===== config.mk =====
export PLATFORM = asap7
export DESIGN_NAME = gate_event_encoder
export DESIGN_NICKNAME = d
export VERILOG_FILES = /design/src/rtl/parking_pkg.sv /design/src/rtl/beam_debouncer.sv /design/src/rtl/gate_event_encoder.sv
export SDC_FILE = /design/constraint.sdc
export NUM_CORES = 1
export LEC_CHECK = 0
export BUFFER_PORTS_ARGS = -buffer_cell BUFx2_ASAP7_75t_R
export CAP_MARGIN = 10
export CORE_ASPECT_RATIO = 0.75
export CORE_MARGIN = 0.5
export CORE_UTILIZATION = 45
export CORNER = WC
export CTS_BUF_LIST = BUFx8_ASAP7_75t_R
export CTS_CLUSTER_SIZE = 24
export DETAILED_ROUTE_END_ITERATION = 8
export PLACE_DENSITY = 0.74
export SYNTH_ARGS = -nofsm -noshare
export SYNTH_HDL_FRONTEND = slang
export SYNTH_SLANG_ARGS = --single-unit

===== constraint.sdc =====
# times in ps, capacitances in fF
create_clock -name clk -period 1030 [get_ports clk]
set_input_delay 103 -clock clk [delete_from_list [all_inputs] [get_ports clk]]
set_output_delay 103 -clock clk [all_outputs]
set_load 2 [all_outputs]

===== src/rtl/parking_pkg.sv =====
// rtl/parking_pkg.sv - shared types and default timing constants for the gate sensor path
package parking_pkg;

  typedef enum logic [3:0] {
    IDLE,
    IN_A,
    IN_AB,
    IN_B,
    EMIT_IN,
    OUT_B,
    OUT_BA,
    OUT_A,
    EMIT_OUT
  } state_t;

  localparam int DEBOUNCE_DEF = 16;
  localparam int TIMEOUT_DEF  = 1000;
  localparam int HOLD_DEF     = 4;

  typedef logic [1:0] slot_t;

endpackage


===== src/rtl/beam_debouncer.sv =====
// rtl/beam_debouncer.sv - 2-flop synchroniser followed by a stable-count debouncer for one IR beam
module beam_debouncer
  import parking_pkg::*;
#(
  parameter int DEBOUNCE = DEBOUNCE_DEF
) (
  input  logic clk,
  input  logic rst,
  input  logic raw,
  output logic deb
);

  localparam int CW = $clog2(DEBOUNCE + 1);

  logic          sync1;
  logic          sync2;
  logic [CW-1:0] cnt;

  // The count only runs while the synced value disagrees with deb, so it never exceeds DEBOUNCE-1.
  always_ff @(posedge clk) begin
    if (rst) begin
      sync1 <= 1'b0;
      sync2 <= 1'b0;
      deb   <= 1'b0;
      cnt   <= '0;
    end else begin
      sync1 <= raw;
      sync2 <= sync1;
      if (sync2 == deb) begin
        cnt <= '0;
      end else if (cnt == CW'(DEBOUNCE - 1)) begin
        deb <= sync2;
        cnt <= '0;
      end else begin
        cnt <= cnt + CW'(1);
      end
    end
  end

endmodule


===== src/rtl/gate_event_encoder.sv =====
// rtl/gate_event_encoder.sv - turns two gate beams and a slot selector into entry/exit sensor pulses
module gate_event_encoder
  import parking_pkg::*;
#(
  parameter int DEBOUNCE = DEBOUNCE_DEF,
  parameter int TIMEOUT  = TIMEOUT_DEF,
  parameter int HOLD     = HOLD_DEF
) (
  input  logic       clk,
  input  logic       rst,
  input  logic       beam_outer,
  input  logic       beam_inner,
  input  logic [1:0] slot_sel,
  output logic       entry_sensor,
  output logic       exit_sensor,
  output logic [1:0] switch,
  output logic       event_busy,
  output logic       abort_pulse
);

  localparam int TW = $clog2(TIMEOUT + 1);
  localparam int HW = $clog2(HOLD + 1);

  logic          o;
  logic          i;
  slot_t         slot_s1;
  slot_t         slot_s2;
  state_t        state;
  state_t        next_state;
  logic [TW-1:0] timer;
  logic [HW-1:0] hold_cnt;
  logic          tracking;
  logic          emitting;
  logic          abort_next;

  beam_debouncer #(.DEBOUNCE(DEBOUNCE)) u_deb_outer (
    .clk (clk),
    .rst (rst),
    .raw (beam_outer),
    .deb (o)
  );

  beam_debouncer #(.DEBOUNCE(DEBOUNCE)) u_deb_inner (
    .clk (clk),
    .rst (rst),
    .raw (beam_inner),
    .deb (i)
  );

  always_comb begin
    next_state = state;
    abort_next = 1'b0;
    tracking   = state inside {IN_A, IN_AB, IN_B, OUT_B, OUT_BA, OUT_A};
    emitting   = (state == EMIT_IN) || (state == EMIT_OUT);
    case (state)
      IDLE: begin
        if (o && !i)      next_state = IN_A;
        else if (!o && i) next_state = OUT_B;
      end
      IN_A: begin
        if (o && i) begin
          next_state = IN_AB;
        end else if (!o && !i) begin
          next_state = IDLE;
          abort_next = 1'b1;
        end
      end
      IN_AB: begin
        if (!o && i)      next_state = IN_B;
        else if (o && !i) next_state = IN_A;
      end
      IN_B: begin
        if (!o && !i)    next_state = EMIT_IN;
        else if (o && i) next_state = IN_AB;
      end
      OUT_B: begin
        if (o && i) begin
          next_state = OUT_BA;
        end else if (!o && !i) begin
          next_state = IDLE;
          abort_next = 1'b1;
        end
      end
      OUT_BA: begin
        if (o && !i)      next_state = OUT_A;
        else if (!o && i) next_state = OUT_B;
      end
      OUT_A: begin
        if (!o && !i)    next_state = EMIT_OUT;
        else if (o && i) next_state = OUT_BA;
      end
      EMIT_IN, EMIT_OUT: begin
        if (hold_cnt == HW'(HOLD - 1)) next_state = IDLE;
      end
      default: next_state = IDLE;
    endcase
    // A stalled passage is abandoned even if a beam change arrives on the same cycle.
    if (tracking && timer == TW'(TIMEOUT - 1)) begin
      next_state = IDLE;
      abort_next = 1'b1;
    end
  end

  always_ff @(posedge clk) begin
    if (rst) begin
      state        <= IDLE;
      timer        <= '0;
      hold_cnt     <= '0;
      slot_s1      <= '0;
      slot_s2      <= '0;
      switch       <= '0;
      entry_sensor <= 1'b0;
      exit_sensor  <= 1'b0;
      event_busy   <= 1'b0;
      abort_pulse  <= 1'b0;
    end else begin
      state   <= next_state;
      slot_s1 <= slot_sel;
      slot_s2 <= slot_s1;
      if (next_state != state)  timer <= '0;
      else if (tracking)        timer <= timer + TW'(1);
      if (next_state != state)  hold_cnt <= '0;
      else if (emitting)        hold_cnt <= hold_cnt + HW'(1);
      if (state == IDLE && (next_state == IN_A || next_state == OUT_B)) switch <= slot_s2;
      entry_sensor <= (next_state == EMIT_IN);
      exit_sensor  <= (next_state == EMIT_OUT);
      event_busy   <= (next_state != IDLE);
      abort_pulse  <= abort_next;
    end
  end

endmodule


==> out/metrics.yaml, run 1 <==
global_routing:
  overflow: 0
  grt_pass1_vias: 1579
  grt_pass1_wl_um: 690
  grt_usage_pct: 6.213
  grt_max_degree: 19
logic_synthesis:
  syn_inst: 222
  ys_seq_area_share_pct: 40.64
  synth_top_cell_by_area: "DFFHQNx1"
  synth.yosys.warnings: 1
  synthTopCellsByArea: "DFFHQNx1 41%, AND3x1 7.5%, XOR2x2 4.8%"
  syn_avg_cell_area_um2: 0.1358
  synth_top_area_share_pct: 40.64
  synth.distinct_cells: 33
  ys_ff_latch: 42
  syn_nets: 228
  netlist_area_um2: 30.14
route:
  vias: 1775
  drtIter0Drc: 42
  drc: 0
  drtPass1Iterations: 4
  routed_wl_um: 408
  avgViaCountPerCell: 6.408
  ant_nets: 0
  wl_per_cell_um: 1.473
cts:
  clk_pin_slew_ps: 26
  cts.sinks: 42
  numCtsBuffers: 5
  cts_root_buf: "BUFx8"
  cts-resized-gates: 0
  clock_path_buffers: 2
  htree_num_levels: 2
  cts_tree: "done"
  insertion_delay_ps: 69
  cts.hold.buffers_added: 0
  postCtsSetupBuffers: 0
hold_path:
  min_to: "slot_s1[0]$_SDFF_PP0_"
  hp-start: "slot_sel[0]"
  hold_depth: 2
  hold_class: "in -> reg"
place:
  hpwl_um: 298.7
  place_ws_ps: 469.8
  gp_congestion: 0.5197
  port_buffers: 11
  dpl-instance-area_um2: 30.84
power:
  clockPowerShare_pct: 40.4
  total_power_mw: 0.06819
  p_seq_share_pct: 56.7
  switchingPower_mw: 0.01462
  p_leak_nw: 423.4
  combPwrFrac_pct: 2.9
  power_density_nw_per_um2: 2134
  p_sw_share_pct: 21.44
  p_int_mw: 0.05315
  ir_worst_vdd_mv: 0.6888
sta:
  slew_headroom_pct: 46.91
  setup_tns_ps: 0
  rsz0062_at_grt: "no"
  post-route-period-util_pct: 54.72
  tightest_slew_ps: 169.9
  period_minus_slack_ps: 563.7
  drv_slew: 0
  hold_viol_final: 0
  max_freq_mhz: 1774
  clock-skew-final_ps: 4.325
  setup_viol: 0
  final.setup.worst_slack_ps: 466.3
job:
  maxCapViolCount: 0
worst_setup_path:
  critical_path.max_stage_delay_ps: 127
  crit_slowest_cell: "DFFHQNx1"
  cp-end-kind: "flop"
  arrival_ps: 613
  reg2reg_to: "timer[5]$_SDFFE_PP0P_"
  r2r_cells: 6
  cp_cell_sequence: "AND2x4 -> OR5x1 -> OR2x2 -> NAND3x2 -> AO31x2 -> AND4x2"
  crit_required_ps: 1079
  r2r_start: "state[0]$_SDFF_PP0_"
  critPathMaxFanout: 13
  r2r_slack_ps: 466
  worst_setup_path_start_kind: "flop"
  worstSetupPathType: "reg -> reg"
floorplanning:
  die-area_um2: 84.50
  die_x_um: 10.45
  io_pins: 12
  fp.dieH_um: 8.087
  core_area_um2: 65.96
  rows: 26
  start_util_pct: 45.69
run_status:
  outcome: "complete, no violations"
finish:
  final.fill_count: 335
  multi_input_area_um2: 15.12
  seqCellArea_um2: 12.25
  final_layout_size_suffix_gt1_share_pct: 37.33
  finish.utilization_pct: 48.45
  area_growth_pct: 6.047
  nets: 230
  design_area_um2: 31.96
  num_antenna_cells: 0
critical path, delay by kind of cell, from the launching register on:
kind	cells	cell delay [ps]
AO/OA/AOI/OAI	1	68
flip-flops	1	127
AND/OR/NAND/NOR	5	345
power by group through the flow:
stage / sequential [mW] / combinational (mW) / clock (mW)
2_1_floorplan: 0.0400 / 0.00181 / 0
6_report: 0.0386 / 0.00198 / 0.0276
4_1_cts: 0.0387 / 0.00198 / 0.0278
3_5_place_dp: 0.0400 / 0.00198 / 0
5_1_grt: 0.0386 / 0.00206 / 0.0289
3_3_place_gp: 0.0400 / 0.00197 / 0
final cells by class:
type / instances / area share (%)
sequential: 42 / 38.32
clock buffer: 5 / 2.737
multi-input combinational: 138 / 47.31
timing repair buffer: 11 / 2.509
clock inverter: 3 / 0.7755
inverter: 26 / 3.604
tap: 52 / 4.745
cell usage after synthesis:
library cell,number
DFFHQNx1,42
OR4x2,5
INVx2,1
BUFx3,1
NAND3x1,1
OR2x2,6
NOR2x1,10
AND2x2,13
INVx1,25
NAND3x2,1
OR5x1,2
AND4x2,7
OA211x2,6
XNOR2x2,6
OA22x2,1
XOR2x2,9
AND2x4,1
BUFx2,9
OR3x1,5
NAND2x1,8
AO222x2,1
OR5x2,1
OR4x1,1
AOI21x1,4
AND3x1,26
OA31x2,1
AO31x2,2
AO21x1,9
AO32x1,1
OA21x2,4
OAI21x1,6
BUFx6f,6
AND5x1,1
layout by cell type (no fill, tap or decap), drive strengths merged:
cell type and count:
XNOR2 6, XOR2 9, OR2 6, AND2 14, OR3 5, AND4 7
AOI21 4, AO32 1, NAND2 8, AND5 1, OA21 4, OA22 1
OA31 1, NAND3 2, INV 29, OR4 6, BUF 16, OR5 3
AND3 26, DFFHQN 42, OAI21 6, NOR2 10, AO21 9, AO222 1
AO31 2, OA211 6
through the flow:
stage          hold WS (ps)  cells
2_1_floorplan         66.73    222
3_3_place_gp          67.55    269
3_5_place_dp          69.06    269
4_1_cts               63.15    277
5_1_grt               62.10    277
6_report              62.87    277
per-layer routing:
metal | vias to the layer above | track usage (%) | routed length [um]
M1 | 747 | - | -
M2 | 950 | 16.14 | 187
M3 | 67 | 11.14 | 185
M4 | 11 | 2.254 | 30
M5 | 0 | 0.7481 | 4
M6 | 0 | 0 | 0
M7 | - | 0 | 0
registers in the layout (all words and copies together) (netlist names), 2 cells and up:
signal / count
switch: 2
slot_s1: 2
slot_s2: 2
timer: 10
hold_cnt: 3
u_deb_outer.cnt: 5
u_deb_inner.cnt: 5
state: 3
worst max path at each step:
stage | startpoint | to | slack [ps] | cells past startpoint
floorplan | state[1]$_SDFF_PP0_ | timer[8]$_SDFFE_PP0P_ | 530 | 10
global placement | state[0]$_SDFF_PP0_ | timer[5]$_SDFFE_PP0P_ | 476 | 6
detailed placement | state[0]$_SDFF_PP0_ | timer[5]$_SDFFE_PP0P_ | 470 | 6
CTS | state[0]$_SDFF_PP0_ | timer[5]$_SDFFE_PP0P_ | 472 | 6
global route | state[0]$_SDFF_PP0_ | timer[2]$_SDFFE_PP0P_ | 453 | 6
finish | state[0]$_SDFF_PP0_ | timer[5]$_SDFFE_PP0P_ | 466 | 6
logic make-up after synthesis:
family | Yosys count | synth area share, %
compound gates | 35 | 13.88
simple gates | 88 | 28.30
flops | 42 | 40.64
xor+xnor | 15 | 7.983
buf+inv | 42 | 9.192
Power figures use the tool's default switching activity.
==> run 2, diff against run 1 <==
--- a/config.mk
+++ b/config.mk
@@ -14,7 +14,7 @@
 export CTS_BUF_LIST = BUFx8_ASAP7_75t_R
 export CTS_CLUSTER_SIZE = 24
 export DETAILED_ROUTE_END_ITERATION = 8
-export PLACE_DENSITY = 0.74
+export PLACE_DENSITY = 0.76
 export SYNTH_ARGS = -nofsm -noshare
 export SYNTH_HDL_FRONTEND = slang
 export SYNTH_SLANG_ARGS = --single-unit
==> constraint.sdc (replaced) <==
# times in ps, capacitances in fF
create_clock -name clk -period 470 [get_ports clk]
set_input_delay 47 -clock clk [delete_from_list [all_inputs] [get_ports clk]]
set_output_delay 47 -clock clk [all_outputs]
set_load 2 [all_outputs]
==> out/metrics.yaml, run 2 (synthesis gave the netlist of run 1 again) <==
run_status:
  outcome: "complete, no violations"
global_routing:
  overflow: 0  # unchanged
  globalRoutem3Util_pct: 12.58  # +1.4 points
  grt_pass1_vias: 1784  # +13%
  grt_usage_pct: 7.104  # +0.89 points
  grtUsagem4_pct: 2.350  # +0.096 points
  m2_usage_pct: 18.06  # +1.9 points
  grt_pass1_wl_um: 766  # +11%
  grt_max_degree: 14  # -5
  grt_busiest_layer: "M2"
sta:
  max_freq_mhz: 2139  # +21%
  fin_hold_ws_ps: 7.458  # -55.42 ps
  period_minus_slack_ps: 467.4  # -96.24 ps
  slew_headroom_pct: 74.99  # +28 points
  drv_slew: 0  # unchanged
  tightest_slew_ps: 80.02  # -89.88 ps
  clock-skew-final_ps: 3.618  # -0.7073 ps
  setup_viol: 0  # unchanged
  post-route-period-util_pct: 99.45  # +45 points
  hold_viol_final: 0  # unchanged
  final.setup.worst_slack_ps: 2.586  # -463.8 ps
  rsz0062_at_grt: "yes"
cts:
  clock_path_buffers: 2  # unchanged
  cts_root_buf: "BUFx8"
  cts_tree: "done"
  numCtsBuffers: 5  # unchanged
  cts.sinks: 42  # unchanged
  cts.hold.buffers_added: 0  # unchanged
  htree_num_levels: 2  # unchanged
  clk_pin_slew_ps: 24  # -2 ps
  insertion_delay_ps: 68  # about the same
route:
  ant_nets: 0  # unchanged
  vias: 1972  # +11%
  m4_length_um: 45  # +50%
  drtIter0Drc: 34  # -19%
  drtPass1Iterations: 3  # -1
  drt-m2-wl_um: 216  # +16%
  avgViaCountPerCell: 6.321  # -1.4%
  drc: 0  # unchanged
  wl_per_cell_um: 1.535  # +4.2%
  route.m3.wl_um: 210  # +14%
  routed_wl_um: 479  # +17%
finish:
  final_cell_mix: "42 x DFFHQNx1, 42 x BUFx2, 26 x AND3x1"
  area_growth_pct: 16.69
  finish.utilization_pct: 53.32  # +4.9 points
  final.fill_count: 326  # -2.7%
  largest_register: "timer"
  largest_reg_flops: 10  # unchanged
  final_layout_size_suffix_gt1_share_pct: 46.54  # +9.2 points
  nets: 266  # +16%
  num_antenna_cells: 0  # unchanged
  design_area_um2: 35.17  # +10%
  seqCellArea_um2: 12.25  # unchanged
  multi_input_area_um2: 15.73  # +4.0%
  top_regs: "timer: 10 flops, u_deb_inner.cnt: 5 flops, u_deb_outer.cnt: 5 flops"
hold_path:
  hold_depth: 2  # unchanged
  min_to: "u_deb_outer.sync1$_SDFF_PP0_"
  hp-start: "beam_outer"
  hold_class: "in -> reg"
place:
  port_buffers: 11  # unchanged
  gp_congestion: 0.5740  # +10%
  dpl-instance-area_um2: 32.97  # +6.9%
  place_ws_ps: -3.834  # -473.6 ps
  hpwl_um: 348.8  # +17%
worst_setup_path:
  critPathMaxFanout: 5  # -8
  worstSetupPathType: "reg -> reg"
  r2r_start: "state[1]$_SDFF_PP0_"
  arrival_ps: 516  # -96 ps
  worst_setup_path_start_kind: "flop"
  r2r_slack_ps: 3  # -464 ps
  crit_required_ps: 519  # -560 ps
  r2r_cells: 6  # unchanged
  cp-end-kind: "flop"
  reg2reg_to: "timer[9]$_SDFFE_PP0P_"
floorplanning:
  io_pins: 12  # unchanged
  rows: 26  # unchanged
  die-area_um2: 84.50  # unchanged
  core_area_um2: 65.96  # unchanged
  start_util_pct: 45.69  # unchanged
  die_x_um: 10.45  # unchanged
  fp.dieH_um: 8.087  # unchanged
power:
  p_leak_nw: 491.5  # +16%
  total_power_mw: 0.1499  # +120%
  ir_worst_vdd_mv: 1.686  # +140%
  power_density_nw_per_um2: 4263  # +100%
job:
  maxCapViolCount: 0  # unchanged
==> run 2: critical path, stage by stage, from the launching register on <==
cell and delay (ps):
DFFHQNx1 101, AND2x4 43, OR5x1 86, OR5x2 93, OR2x2 42, XOR2x2 49, AND3x1 36
==> run 2: where the power goes <==
group          total [mW]  internal (mW)  switching (mW)
combinational     0.00447        0.00200         0.00211
clock              0.0608         0.0346          0.0262
sequential         0.0847         0.0841        0.000473
total               0.150          0.121          0.0288
==> run 2: how the worst max path moves through the flow <==
stage / from / depth (start not counted) / endpoint
2_1_floorplan: state[1]$_SDFF_PP0_ / 10 / timer[8]$_SDFFE_PP0P_
3_3_place_gp: state[2]$_SDFF_PP0_ / 7 / timer[8]$_SDFFE_PP0P_
3_5_place_dp: state[1]$_SDFF_PP0_ / 6 / timer[8]$_SDFFE_PP0P_
4_1_cts: state[1]$_SDFF_PP0_ / 6 / timer[8]$_SDFFE_PP0P_
5_1_grt: state[1]$_SDFF_PP0_ / 6 / timer[9]$_SDFFE_PP0P_
6_report: state[1]$_SDFF_PP0_ / 6 / timer[9]$_SDFFE_PP0P_
==> run 2: through the flow <==
stage / setup TNS, ps / instances
floorplan: -50.72 / 222
global placement: 0 / 298
detailed placement: -10.78 / 298
CTS: -0.7993 / 305
global route: -17.23 / 312
finish: 0 / 312
==> run 2: layout make-up <==
class | instances | area share (%)
clock buffer | 6 | 2.985
clock inverter | 1 | 0.2073
inverter | 26 | 3.317
multi-input combinational | 140 | 44.73
sequential | 42 | 34.83
tap | 52 | 4.312
timing repair buffer | 45 | 9.619
==> run 2: layer usage <==
metal	part of all wire, %	vias to the layer above
M1	-	824
M2	45	1047
M7	0	-
M6	0	0
M4	9.4	10
M3	44	91
M5	1.3	0
==> run 2: repair_timing <==
item / CTS / global route
endpoints found under the setup margin: 2 / 13
setup buffers: 0 / 5
cloned: 0 / 2
pin swaps: 0 / 1
resized for setup: 0 / 4
==> run 3, diff against run 2 <==
--- a/config.mk
+++ b/config.mk
@@ -6,7 +6,7 @@
 export NUM_CORES = 1
 export LEC_CHECK = 0
 export BUFFER_PORTS_ARGS = -buffer_cell BUFx2_ASAP7_75t_R
-export CAP_MARGIN = 10
+export CAP_MARGIN = 0
 export CORE_ASPECT_RATIO = 0.75
 export CORE_MARGIN = 0.5
 export CORE_UTILIZATION = 45
@@ -15,6 +15,7 @@
 export CTS_CLUSTER_SIZE = 24
 export DETAILED_ROUTE_END_ITERATION = 8
 export PLACE_DENSITY = 0.76
+export RECOVER_POWER = 100
 export SYNTH_ARGS = -nofsm -noshare
 export SYNTH_HDL_FRONTEND = slang
 export SYNTH_SLANG_ARGS = --single-unit
==> out/metrics.yaml, run 3 (synthesis gave the netlist of run 1 again) <==
power:
  p_int_mw: 0.1207  # unchanged
  switchingPower_mw: 0.02877  # unchanged
  clockPowerShare_pct: 40.5  # about the same
  p_leak_nw: 490.5  # -0.20%
  combPwrFrac_pct: 3.0  # about the same
  p_sw_share_pct: 19.19  # about the same
  ir_worst_vdd_mv: 1.686  # about the same
  p_seq_share_pct: 56.5  # about the same
  power_density_nw_per_um2: 4265  # about the same
floorplanning:
  die_x_um: 10.45  # unchanged
  core_area_um2: 65.96  # unchanged
  start_util_pct: 45.69  # unchanged
  fp.dieH_um: 8.087  # unchanged
  rows: 26  # unchanged
  die-area_um2: 84.50  # unchanged
  io_pins: 12  # unchanged
place:
  place_ws_ps: -3.834  # unchanged
  dp.cells: 298  # unchanged
  gp_congestion: 0.5740  # unchanged
  dpl-instance-area_um2: 32.97  # unchanged
  port_buffers: 11  # unchanged
  hpwl_um: 348.8  # unchanged
hold_path:
  hp-start: "beam_outer"
  min_to: "u_deb_outer.sync1$_SDFF_PP0_"
  hold_class: "in -> reg"
  hold_depth: 2  # unchanged
worst_setup_path:
  reg2reg_to: "timer[9]$_SDFFE_PP0P_"
  critPathMaxFanout: 5  # unchanged
  r2r_cells: 6  # unchanged
  worst_setup_path_start_kind: "flop"
  r2r_slack_ps: 3  # about the same
  worstSetupPathType: "reg -> reg"
  r2r_start: "state[1]$_SDFF_PP0_"
  cp-end-kind: "flop"
  crit_required_ps: 519  # about the same
  arrival_ps: 516  # about the same
finish:
  largest_register: "timer"
  design_area_um2: 35.15  # about the same
  area_growth_pct: 16.64  # about the same
  nets: 266  # unchanged
  num_antenna_cells: 0  # unchanged
  largest_reg_flops: 10  # unchanged
  final_cell_mix: "42 x DFFHQNx1, 42 x BUFx2, 26 x AND3x1"
  finish.utilization_pct: 53.29  # about the same
  final_layout_size_suffix_gt1_share_pct: 46.15  # -0.38 points
  top_regs: "timer: 10 flops, u_deb_inner.cnt: 5 flops, u_deb_outer.cnt: 5 flops"
  instances_no_fill: 312  # unchanged
route:
  ant_nets: 0  # unchanged
  drtIter0Drc: 34  # unchanged
  wl_per_cell_um: 1.535  # unchanged
  avgViaCountPerCell: 6.321  # unchanged
  routed_wl_um: 479  # unchanged
  vias: 1972  # unchanged
  drtPass1Iterations: 3  # unchanged
  drc: 0  # unchanged
sta:
  final.setup.worst_slack_ps: 2.586  # unchanged
  drv_slew: 0  # unchanged
  post-route-period-util_pct: 99.45  # unchanged
  slew_headroom_pct: 74.99  # unchanged
  max_freq_mhz: 2139  # unchanged
  period_minus_slack_ps: 467.4  # unchanged
  setup_tns_ps: 0  # unchanged
  setup_viol: 0  # unchanged
  tightest_slew_ps: 80.02  # unchanged
  rsz0062_at_grt: "yes"
  hold_viol_final: 0  # unchanged
  clock-skew-final_ps: 3.618  # unchanged
global_routing:
  grt_pass1_wl_um: 766  # unchanged
  grt_busiest_layer: "M2"
  grt_pass1_vias: 1784  # unchanged
  m2_usage_pct: 18.06  # unchanged
  grt_max_degree: 14  # unchanged
  globalRoutem3Util_pct: 12.58  # unchanged
  overflow: 0  # unchanged
  grtUsagem4_pct: 2.350  # unchanged
  grt_usage_pct: 7.104  # unchanged
cts:
  cts_tree: "done"
  cts.sinks: 42  # unchanged
  numCtsBuffers: 5  # unchanged
  insertion_delay_ps: 68  # about the same
  clk_pin_slew_ps: 24  # about the same
  cts_root_buf: "BUFx8"
  htree_num_levels: 2  # unchanged
  cts.hold.buffers_added: 0  # unchanged
  clock_path_buffers: 2  # unchanged
job:
  maxCapViolCount: 0  # unchanged
run_status:
  outcome: "complete, no violations"
-- run 3: cell type report --
cell class              count  area [um^2]
clock inverters             1      0.07290
inverters                  26        1.152
flip-flops and latches     42        12.25
clock buffers               6        1.050
well taps                  52        1.516
repair buffers             45        3.383
fillers                   327        30.81
multi-input cells         140        15.73
-- run 3: worst max path at each step --
stage / startpoint / end / slack, ps / cells past startpoint
after global routing: state[1]$_SDFF_PP0_ / timer[9]$_SDFFE_PP0P_ / -7 / 6
after floorplan: state[1]$_SDFF_PP0_ / timer[8]$_SDFFE_PP0P_ / -15 / 10
after global placement: state[2]$_SDFF_PP0_ / timer[8]$_SDFFE_PP0P_ / 2 / 7
after detailed placement: state[1]$_SDFF_PP0_ / timer[8]$_SDFFE_PP0P_ / -4 / 6
after CTS: state[1]$_SDFF_PP0_ / timer[8]$_SDFFE_PP0P_ / -0.7 / 6
final: state[1]$_SDFF_PP0_ / timer[9]$_SDFFE_PP0P_ / 3 / 6
-- run 3: stage by stage --
step                power [mW]  hold slack (ps)
global placement       0.09172            71.40
detailed placement     0.09174            70.39
CTS                     0.1504            7.730
floorplan              0.09100            56.63
finish                  0.1499            7.458
global route            0.1531            6.505
-- run 3: what timing repair did --
item	4_1_cts	5_1_grt
pin swaps	0	1
setup buffers	0	5
resized for setup	0	4
endpoints found under the setup margin	2	13
gates cloned	0	2
-- run 3: power by group through the flow --
stage          clock network, mW  logic, mW  registers, mW
2_1_floorplan                  0    0.00356         0.0874
3_3_place_gp                   0    0.00423         0.0875
3_5_place_dp                   0    0.00426         0.0875
4_1_cts                   0.0615    0.00426         0.0847
5_1_grt                   0.0637    0.00475         0.0847
6_report                  0.0608    0.00447         0.0847
-- run 3: metal layers --
layer	part of all wire (%)	wire length, um
M7	0	0
M3	44	210
M2	45	216
M4	9.4	45
M6	0	0
M5	1.3	6
-- run 3: worst max-delay path, stage by stage, from the launching register on --
cell and delay, ps:
DFFHQNx1 101, AND2x4 43, OR5x1 86, OR5x2 93
OR2x2 42, XOR2x2 49, AND3x1 36
